===== src/rtl/dmx_frame_loader.sv =====
// Packs host channel bytes into 16-bit words for the DMX transmitter RAM and
// requests transmission on frame end. Optional build macro: DMX_AUTO_REFRESH_EN.
module dmx_frame_loader #(
  parameter int MAX_CHANNELS   = 512,
  parameter int BUSY_TIMEOUT   = 16,
  parameter int REFRESH_CYCLES = 24000000
) (
  input  logic        i_clk,
  input  logic        i_rst,
  input  logic [7:0]  i_byte,
  input  logic        i_byte_valid,
  output logic        o_byte_ready,
  input  logic        i_frame_end,
  input  logic        i_dmx_busy,
  output logic [7:0]  o_write_addr,
  output logic [15:0] o_write_data,
  output logic        o_write_strobe,
  output logic [9:0]  o_channel_count,
  output logic        o_start_strobe,
  output logic        o_overflow
);

  localparam int               TMR_W    = $clog2(BUSY_TIMEOUT + 1);
  localparam logic [9:0]       MAX_IDX  = 10'(MAX_CHANNELS);
  localparam logic [TMR_W-1:0] TMR_LAST = TMR_W'(BUSY_TIMEOUT - 1);

  typedef enum logic [2:0] {
    WAIT_IDLE,
    FILL,
    FLUSH,
    ARM,
    SENT
  } state_t;

  state_t           state_q, state_d;
  logic [9:0]       idx_q, idx_d;
  logic [7:0]       hi_q, hi_d;
  logic             ready_q, ready_d;
  logic             wr_stb_q, wr_stb_d;
  logic [7:0]       addr_q, addr_d;
  logic [15:0]      data_q, data_d;
  logic [9:0]       cnt_q, cnt_d;
  logic             start_q, start_d;
  logic             ovf_q, ovf_d;
  logic [TMR_W-1:0] tmr_q, tmr_d;
  logic             accept;

`ifdef DMX_AUTO_REFRESH_EN
  localparam logic [24:0] REF_LAST = 25'(REFRESH_CYCLES - 1);
  logic [24:0] ref_q, ref_d;
  logic        sent_q, sent_d;
  logic        rfr_q, rfr_d;
`else
  // Refresh period only matters when automatic retransmission is built in.
  logic unused_refresh;
  assign unused_refresh = |25'(REFRESH_CYCLES);
`endif

  assign accept = i_byte_valid & ready_q;

  always_ff @(posedge i_clk) begin
    if (i_rst) begin
      state_q  <= WAIT_IDLE;
      idx_q    <= '0;
      ready_q  <= 1'b0;
      wr_stb_q <= 1'b0;
      addr_q   <= '0;
      data_q   <= '0;
      cnt_q    <= '0;
      start_q  <= 1'b0;
      ovf_q    <= 1'b0;
      tmr_q    <= '0;
`ifdef DMX_AUTO_REFRESH_EN
      ref_q    <= '0;
      sent_q   <= 1'b0;
      rfr_q    <= 1'b0;
`endif
    end else begin
      state_q  <= state_d;
      idx_q    <= idx_d;
      ready_q  <= ready_d;
      wr_stb_q <= wr_stb_d;
      addr_q   <= addr_d;
      data_q   <= data_d;
      cnt_q    <= cnt_d;
      start_q  <= start_d;
      ovf_q    <= ovf_d;
      tmr_q    <= tmr_d;
`ifdef DMX_AUTO_REFRESH_EN
      ref_q    <= ref_d;
      sent_q   <= sent_d;
      rfr_q    <= rfr_d;
`endif
    end
    hi_q <= hi_d;
  end

  always_comb begin
    state_d  = state_q;
    idx_d    = idx_q;
    hi_d     = hi_q;
    wr_stb_d = 1'b0;
    addr_d   = addr_q;
    data_d   = data_q;
    cnt_d    = cnt_q;
    start_d  = 1'b0;
    ovf_d    = ovf_q;
    tmr_d    = tmr_q;
`ifdef DMX_AUTO_REFRESH_EN
    ref_d    = ref_q;
    sent_d   = sent_q;
    rfr_d    = rfr_q;
`endif
    case (state_q)
      WAIT_IDLE: begin
        if (!i_dmx_busy) begin
          state_d = FILL;
          idx_d   = '0;
          ovf_d   = 1'b0;
        end
      end
      FILL: begin
        if (accept) begin
          if (idx_q == MAX_IDX) begin
            ovf_d = 1'b1;
          end else begin
            idx_d = idx_q + 10'd1;
            if (!idx_q[0]) begin
              hi_d = i_byte;
            end else begin
              wr_stb_d = 1'b1;
              addr_d   = idx_q[8:1];
              data_d   = {hi_q, i_byte};
            end
          end
        end
        if (i_frame_end) begin
          state_d = FLUSH;
        end
`ifdef DMX_AUTO_REFRESH_EN
        // Idle between frames: resend the last frame once the period elapses.
        if (accept) begin
          ref_d = '0;
        end else if (!i_frame_end && sent_q && idx_q == '0) begin
          if (ref_q == REF_LAST) begin
            ref_d   = '0;
            rfr_d   = 1'b1;
            state_d = ARM;
          end else begin
            ref_d = ref_q + 25'd1;
          end
        end
`endif
      end
      FLUSH: begin
        if (idx_q[0]) begin
          wr_stb_d = 1'b1;
          addr_d   = idx_q[8:1];
          data_d   = {hi_q, 8'h00};
        end
        state_d = (idx_q == '0) ? WAIT_IDLE : ARM;
      end
      ARM: begin
        if (!i_dmx_busy) begin
          start_d = 1'b1;
          tmr_d   = '0;
          state_d = SENT;
`ifdef DMX_AUTO_REFRESH_EN
          cnt_d   = rfr_q ? cnt_q : idx_q;
          sent_d  = 1'b1;
          rfr_d   = 1'b0;
          ref_d   = '0;
`else
          cnt_d   = idx_q;
`endif
        end
      end
      SENT: begin
        // Busy may lag the strobe (divided transmitter clock); give up after the timeout.
        if (i_dmx_busy || tmr_q == TMR_LAST) begin
          state_d = WAIT_IDLE;
        end else begin
          tmr_d = tmr_q + TMR_W'(1);
        end
      end
      default: state_d = WAIT_IDLE;
    endcase
    ready_d = (state_d == FILL);
  end

  assign o_byte_ready    = ready_q;
  assign o_write_strobe  = wr_stb_q;
  assign o_write_addr    = addr_q;
  assign o_write_data    = data_q;
  assign o_channel_count = cnt_q;
  assign o_start_strobe  = start_q;
  assign o_overflow      = ovf_q;

endmodule


===== config.mk =====
export PLATFORM = ihp-sg13g2
export DESIGN_NAME = dmx_frame_loader
export DESIGN_NICKNAME = d
export VERILOG_FILES = /design/src/rtl/dmx_frame_loader.sv
export SDC_FILE = /design/constraint.sdc
export NUM_CORES = 1
export LEC_CHECK = 0
export ABC_AREA = 1
export BUFFER_PORTS_ARGS = -buffer_cell sg13g2_buf_2
export CAP_MARGIN = 10
export CORE_UTILIZATION = 32
export DETAILED_ROUTE_END_ITERATION = 7
export GPL_ROUTABILITY_DRIVEN = 1
export MAX_ROUTING_LAYER = Metal4
export SETUP_SLACK_MARGIN = 0.15
export SLEW_MARGIN = 20
export SYNTH_ARGS = -nofsm -noshare
export SYNTH_HDL_FRONTEND = slang
export SYNTH_SLANG_ARGS = --single-unit

===== constraint.sdc =====
create_clock -name i_clk -period 1.5 [get_ports i_clk]
set_clock_uncertainty 0.05 [all_clocks]
set_input_delay 0.075 -clock i_clk [delete_from_list [all_inputs] [get_ports i_clk]]
set_output_delay 0.075 -clock i_clk [all_outputs]
set_load 0.01 [all_outputs]

==> summary.md, run 1 <==
| Metric | Value |
|---|---|
| Worst Setup End Kind | flip-flop |
| CP Cell Sequence | inv_4, nor3_2, buf_1, nand3_1, buf_1, nand3_1, buf_2, mux2_1 |
| Core footprint | 15800 um^2 |
| Max Cap Viol | 0 |
| Fill cells | 987 |
| RSZ-0062 raised after global routing | no |
| Worst slew margin | 0.915 |
| CP peak stage delay | 210 ps |
| I/O Buffers | 50 |
| Pin count of the biggest net entering global routing | 17 |
| Vias in the first global route | 2420 |
| DP Worst Slack | 192 ps |
| Hold Violations, Final | 0 |
| Rows | 33 |
| Crit Path Class | reg2reg |
| Synthesized area per cell | 17.1 um^2 |
| Tmin final | 1300 ps |
| FF-to-FF End | hi_q[7] |
| Die X | 162 um |
| Register area | 3140 um^2 |
| Global-route usage over all layers | 0.0725 |
| Area delta synth->final | 30.8% |
| CTS Buffer Depth | 2 |
| Critical path arrival | 1470 ps |
| Commonest non-fill, non-tap cell in the layout | tiehi |
| Cell depth of the worst min-delay path | 6 |
| Worst reg2reg setup slack | 200 ps |
| Worst r2r src | state_q[0] |
| Total CTS buffers | 17 |
| Antenna violations before repair | 0 |
| Die area | 26300 um^2 |
| Final nets | 475 |
| Hpwl dp | 7260 um |
| CTS tree | done |
| Starting Density | 0.328 |
| Final ANT Viol Nets | 0 |
| Ant. Diodes | 0 |
| Outcome | complete, but fails checks |
| Final period utilization | 0.870 |
| Via Count | 2337 |
| Pre-Repair DR Iteration Count | 4 |
| I/O pins | 51 |
| H-tree Lvls | 4 |
| Slew at the pin closest to its max-slew limit | 213 ps |
| Cell area after placement | 6110 um^2 |
| Peak VDD IR | 11300 uV |
| Failing checks | fanout limit |
| Setup slack after layout | 196 ps |
| # Taps | 0 |
| Clock sinks | 64 |
| Commonest non-fill, non-tap cells in the layout | tiehi, dfrbpq_1, buf_2 |
| Drt via density | 5.08 |
| Wirelength per Cell | 20.8 um |
| Type of origin of the critical path | flip-flop |
| Leakage power | 594 nW |
| Reg2reg path depth | 8 |
| Residual DRC | 0 |
| Post-route cell area | 6780 um^2 |
| Worst-path clk slew | 30 ps |
| Cell Pwr Density | 583 nW/um^2 |
| Worst Min Path Start | i_byte_valid |
| Drt initial violations | 94 |
| Die H | 162 um |
| Post-Syn Instances | 303 |
| Final TNS setup | 0 ps |
| GPL Wtd Cong | 0.573 |
| Synthesis warning total | 1 |
| Clk root buf | buf_4 |
| Total gr overflow | 0 |
| Pins Over Slew Limit | 0 |
| WHS Endpoint | o_write_strobe |
| Setup-failing EPs final | 0 |
| Multi-input gate area | 1680 um^2 |
| DRT Wirelength | 9560 um |
| First-pass GRT wire length | 15200 um |
| Share of layout cells above drive strength 1 | 0.200 |
| Crit-path max FO | 8 |
| Mapped Area | 5190 um^2 |
| Clk Latency, worst-skew pair | 330 ps |
| Max-fanout violation count | 1 |
| Critical Path RT | 1670 ps |
| Slowest cell on crit path | dfrbpq_2 |
| Class of the worst hold path | in2reg |
| Max frequency | 767 MHz |
| Post-synthesis sequential area ratio | 0.605 |
| Yosys reg bits | 64 |
| Count of different cell masters after synthesis | 28 |
-- flip-flops by register name, indices dropped and copies added (netlist names) --
| name | count |
|---|---|
| tmr_q | 5 |
| o_start_strobe | 1 |
| o_channel_count | 10 |
| o_overflow | 1 |
| o_write_data | 16 |
| state_q | 3 |
| o_write_strobe | 1 |
| o_write_addr | 8 |
| hi_q | 8 |
| idx_q | 10 |
| o_byte_ready | 1 |
-- where the power goes --
part | internal (mW) | switching, mW
Sequential | 2.45 | 0.0395
Clock | 0.802 | 0.458
Combinational | 0.109 | 0.101
-- cell usage after synthesis, drive strengths merged --
library cell,n,share of area
nor3,7,0.014
nand2,47,0.069
mux2,8,0.028
tiehi,1,0.0014
a21oi,31,0.054
nor2b,6,0.011
dfrbpq,64,0.60
a21o,1,0.0024
nand4,1,0.0021
nand3b,2,0.0049
nand2b,3,0.0063
nand3,17,0.030
a22oi,1,0.0021
and2,3,0.0052
o21ai,37,0.065
buf,9,0.020
nor2,20,0.031
inv,45,0.050
-- worst max-delay path, delay by kind of cell (launching register included) --
| kind | cells | cell delay (ps) |
|---|---|---|
| muxes | 1 | 190 |
| DFF | 1 | 210 |
| and+or+nand+nor | 3 | 340 |
| buffers and inverters | 4 | 410 |
-- layer usage --
layer	wire (um)	vias to the layer above	part of all wire	GRT usage
Metal1	-	1288	-	-
Metal2	5450	1005	0.57	0.137
Metal3	3930	44	0.41	0.0788
Metal4	173	0	0.018	0
Metal5	0	-	0	-
-- kinds of logic (layout without fill, tap and decap cells) --
family | count (synthesis) | in the layout | synth area share
buffers and inverters | 54 | 148 | 0.0700
muxes | 8 | 8 | 0.0280
other | 1 | 64 | 0.00140
DFF | 64 | 64 | 0.605
and+or+nand+nor | 106 | 106 | 0.172
AOI/OAI and AO/OA | 70 | 70 | 0.124
-- worst max-delay path by stage --
stage,startpoint,to
2_1_floorplan,state_q[0],hi_q[0]
5_1_grt,state_q[0],state_q[0]
3_5_place_dp,state_q[0],o_channel_count[6]
4_1_cts,state_q[0],state_q[0]
3_3_place_gp,idx_q[0],hi_q[1]
6_report,state_q[0],hi_q[7]
-- area by class of cell --
type	count	area share
tie cells	64	0.0685
multi-input cells	184	0.248
inverters	45	0.0388
clock buffers	17	0.0578
flip-flops and latches	64	0.463
repair buffers	86	0.124
-- through the flow --
stage	utilization	std cells	power [mW]	hold slack [ps]
4_1_cts	0.424	452	3.98	93.4
6_report	0.429	460	3.96	105
3_5_place_dp	0.387	423	2.68	227
3_3_place_gp	0.387	423	2.68	224
5_1_grt	0.429	460	4.09	97.6
2_1_floorplan	-	366	2.63	77.7
-- timing repair --
action | 4_1_cts | 5_1_grt
setup buffers | 0 | 8
setup endpoints to repair | 0 | 17
hold buffers | 12 | 0
hold endpoints to repair | 24 | 0
resized for setup | 0 | 6
(Power assumes the default switching activity.)
==> run 2, diff against run 1 <==
--- a/config.mk
+++ b/config.mk
@@ -5,12 +5,12 @@
 export SDC_FILE = /design/constraint.sdc
 export NUM_CORES = 1
 export LEC_CHECK = 0
-export ABC_AREA = 1
 export BUFFER_PORTS_ARGS = -buffer_cell sg13g2_buf_2
 export CAP_MARGIN = 10
 export CORE_UTILIZATION = 32
 export DETAILED_ROUTE_END_ITERATION = 7
 export GPL_ROUTABILITY_DRIVEN = 1
+export GPL_TIMING_DRIVEN = 0
 export MAX_ROUTING_LAYER = Metal4
 export SETUP_SLACK_MARGIN = 0.15
 export SLEW_MARGIN = 20
==> run 2 against run 1 <==
Global-route usage increased by 0.93 points. Design area is 11% higher. The run still ends with fanout limit unresolved. Non-clock buffer count rose by 30. Critical path depth down 2. Critical endpoint is now idx_q[9]. Area after synthesis up 9.0%. Critical path type unchanged. Combinational power grew 35%.
==> summary.md, run 2 <==
| Metric | Value |
|---|---|
| Outcome | complete, but fails checks (unchanged) |
| Failing checks | fanout limit (unchanged) |
| Mapped Area | 5650 um^2 (was 5190 um^2) |
| Cells after DPL | 453 (was 423) |
| Max FFs per register | 16 (unchanged) |
| Most frequent cells after synthesis | dfrbpq_1, a21oi_1, o21ai_1, nand2_1, nand3_1 (was dfrbpq_1, nand2_1, inv_1, o21ai_1, a21oi_1) |
| Cell depth of the worst min-delay path | 6 (unchanged) |
| Post-synthesis sequential area ratio | 0.555 (was 0.605) |
| Count of different cell masters after synthesis | 31 (was 28) |
| Via Count | 2733 (was 2337) |
| Worst reg2reg setup slack | 190 ps (was 200 ps) |
| Post-Syn Instances | 323 (was 303) |
| Drt initial violations | 132 (was 94) |
| Critical Path RT | 1670 ps (about the same) |
| Length of routed wiring on Metal2 | 6710 um (was 5450 um) |
| Final ANT Viol Nets | 0 (unchanged) |
| Routed wl Metal3 | 4820 um (was 3930 um) |
| Pre-Repair DR Iteration Count | 4 (unchanged) |
| Fin cells | 495 (was 460) |
| Final period utilization | 0.870 (about the same) |
| Commonest register cell after synthesis | dfrbpq_1 (unchanged) |
| Final TNS setup | 0 ps (unchanged) |
| Die area | 28200 um^2 (was 26300 um^2) |
| Worst slew margin | 0.902 (was 0.915) |
| Reg2reg path depth | 6 (was 8) |
| H-tree Lvls | 4 (unchanged) |
| Hpwl dp | 9000 um (was 7260 um) |
| Slowest cell on crit path | dfrbpq_1 (was dfrbpq_2) |
| Worst r2r src | idx_q[0] (was state_q[0]) |
| Pins Over Slew Limit | 0 (unchanged) |
| Drt via density | 5.52 (was 5.08) |
| Clk Latency, worst-skew pair | 330 ps (about the same) |
| Residual DRC | 0 (unchanged) |
| Most frequent cell after synthesis | dfrbpq_1 (unchanged) |
| Share of layout cells above drive strength 1 | 0.246 (was 0.200) |
| CP bufs+invs | 2 (was 4) |
| Leakage power | 635 nW (was 594 nW) |
| Critical path arrival | 1470 ps (about the same) |
| Worst-path clk slew | 30 ps (about the same) |
| CP Cell Sequence | buf_8, buf_2, and4_2, nand2_2, nor4_2, mux2_1 (was inv_4, nor3_2, buf_1, nand3_1, buf_1, nand3_1, buf_2, mux2_1) |
| CP peak stage delay | 220 ps (was 210 ps) |
| Clock sinks | 64 (unchanged) |
| Commonest non-fill, non-tap cells in the layout | buf_2, tiehi, dfrbpq_1 (was tiehi, dfrbpq_1, buf_2) |
| Max frequency | 766 MHz (was 767 MHz) |
| Total CTS buffers | 17 (unchanged) |
| Hold Violations, Final | 0 (unchanged) |
| Yosys reg bits | 64 (unchanged) |
| # Taps | 0 (unchanged) |
| Cell taking the most area after synthesis | dfrbpq_1 (unchanged) |
| Final nets | 510 (was 475) |
| Area delta synth->final | 32.6% (was 30.8%) |
| Synthesis warning total | 1 (unchanged) |
| Tmin final | 1310 ps (was 1300 ps) |
| Synthesized area per cell | 17.5 um^2 (was 17.1 um^2) |
| Synth top area cells | dfrbpq_1, a21oi_1, o21ai_1 (was dfrbpq_1, o21ai_1, nand2_1) |
| Setup-failing EPs final | 0 (unchanged) |
| Worst Setup End Kind | flip-flop (unchanged) |
| Wirelength per Cell | 23.7 um (was 20.8 um) |
| Class of the worst hold path | in2reg (unchanged) |
| Pin count of the biggest net entering global routing | 17 (unchanged) |
| Total gr overflow | 0 (unchanged) |
| Antenna violations before repair | 0 (unchanged) |
| First-pass GRT wire length | 18300 um (was 15200 um) |
| Ant. Diodes | 0 (unchanged) |
| I/O pins | 51 (unchanged) |
| Clk root buf | buf_4 (unchanged) |
| FF-to-FF End | idx_q[9] (was hi_q[7]) |
| Worst Min Path Start | i_byte_valid (unchanged) |
| Type of origin of the critical path | flip-flop (unchanged) |
| Crit Path Class | reg2reg (unchanged) |
| Synth top area share | 0.555 (was 0.605) |
| DRT Wirelength | 11700 um (was 9560 um) |
| Die X | 168 um (was 162 um) |
| CP delay by family, top | simple AND/OR/NAND/NOR gates (was buffers and inverters) |
| Die H | 168 um (was 162 um) |
| Rows | 34 (was 33) |
| Commonest non-fill, non-tap cell in the layout | buf_2 (was tiehi) |
| RSZ-0062 raised after global routing | no (unchanged) |
| Core footprint | 17000 um^2 (was 15800 um^2) |
| Slew at the pin closest to its max-slew limit | 246 ps (was 213 ps) |
| Max-fanout violation count | 1 (unchanged) |
| Starting Density | 0.332 (was 0.328) |
| Max Cap Viol | 0 (unchanged) |
| CTS tree | done (unchanged) |
| Peak VDD IR | 5810 uV (was 11300 uV) |
| WHS Endpoint | o_overflow (was o_write_strobe) |
| Cell Pwr Density | 537 nW/um^2 (was 583 nW/um^2) |
| GPL Wtd Cong | 0.549 (was 0.573) |
| Global-route usage over all layers | 0.0818 (was 0.0725) |
| Vias in the first global route | 2735 (was 2420) |
| CTS Buffer Depth | 2 (unchanged) |
| Crit-path max FO | 8 (unchanged) |
| I/O Buffers | 49 (was 50) |
| Wire length on Metal4 | 202 um (was 173 um) |
[run 2: routing by layer]
layer	share of wire	vias up	track usage
Metal1	-	1462	-
Metal2	0.57	1234	0.160
Metal3	0.41	37	0.0838
Metal4	0.017	0	0.000969
Metal5	0	-	-
[run 2: repair_timing]
| item | CTS | global route |
|---|---|---|
| resized for setup | 16 | 17 |
| pin swaps | 3 | 9 |
| setup endpoints to repair | 44 | 40 |
| setup buffers | 1 | 13 |
| hold buffers | 11 | 0 |
| hold endpoints to repair | 21 | 0 |
[run 2: worst register-to-register path: cells and delay by family (launching register included)]
kind                   cells  stage delay [ps]
buffers and inverters      2              210
flip-flops                 1              220
multiplexers               1              190
AND/OR/NAND/NOR            3              520
[run 2: metrics by stage]
stage / utilization / hold WS, ps / instance area (um^2) / worst slack (ps) / power, mW
detailed placement: 0.393 / 208 / 6680 / -65.9 / 2.72
global route: 0.440 / 199 / 7490 / 135 / 4.17
CTS: 0.431 / 115 / 7330 / 135 / 4.03
global placement: 0.385 / 209 / 6550 / 209 / 2.70
finish: 0.440 / 178 / 7490 / 194 / 4.02
floorplan: - / 126 / 6110 / 359 / 2.64
[run 2: worst max path at each step]
| stage | from | endpoint | slack, ps | cells after the start |
|---|---|---|---|---|
| after floorplan | idx_q[1] | hi_q[0] | 360 | 6 |
| after CTS | state_q[0] | idx_q[6] | 140 | 8 |
| after global placement | idx_q[6] | hi_q[4] | 210 | 5 |
| final | idx_q[0] | idx_q[9] | 190 | 6 |
| after global routing | state_q[0] | idx_q[8] | 130 | 8 |
| after detailed placement | state_q[0] | idx_q[7] | -70 | 8 |
[run 2: final cells by class]
class | count | area [um^2]
clock buffers | 17 | 392
multi-input cells | 219 | 2250
plain buffers | 24 | 265
repair buffers | 92 | 904
flip-flops and latches | 64 | 3140
tie cells | 64 | 464
fillers | 1036 | 9530
inverters | 15 | 81.6
[run 2: cell families after synthesis]
| family | Yosys count | synth area share |
|---|---|---|
| multiplexers | 13 | 0.0443 |
| AND/OR/NAND/NOR | 127 | 0.206 |
| buffers and inverters | 39 | 0.0607 |
| AO/OA/AOI/OAI | 79 | 0.133 |
| flip-flops | 64 | 0.555 |
| other | 1 | 0.00128 |
[run 2: power by group]
part | switching (mW) | internal [mW]
combinational | 0.139 | 0.145
sequential | 0.0316 | 2.42
clock | 0.478 | 0.803
total | 0.649 | 3.37
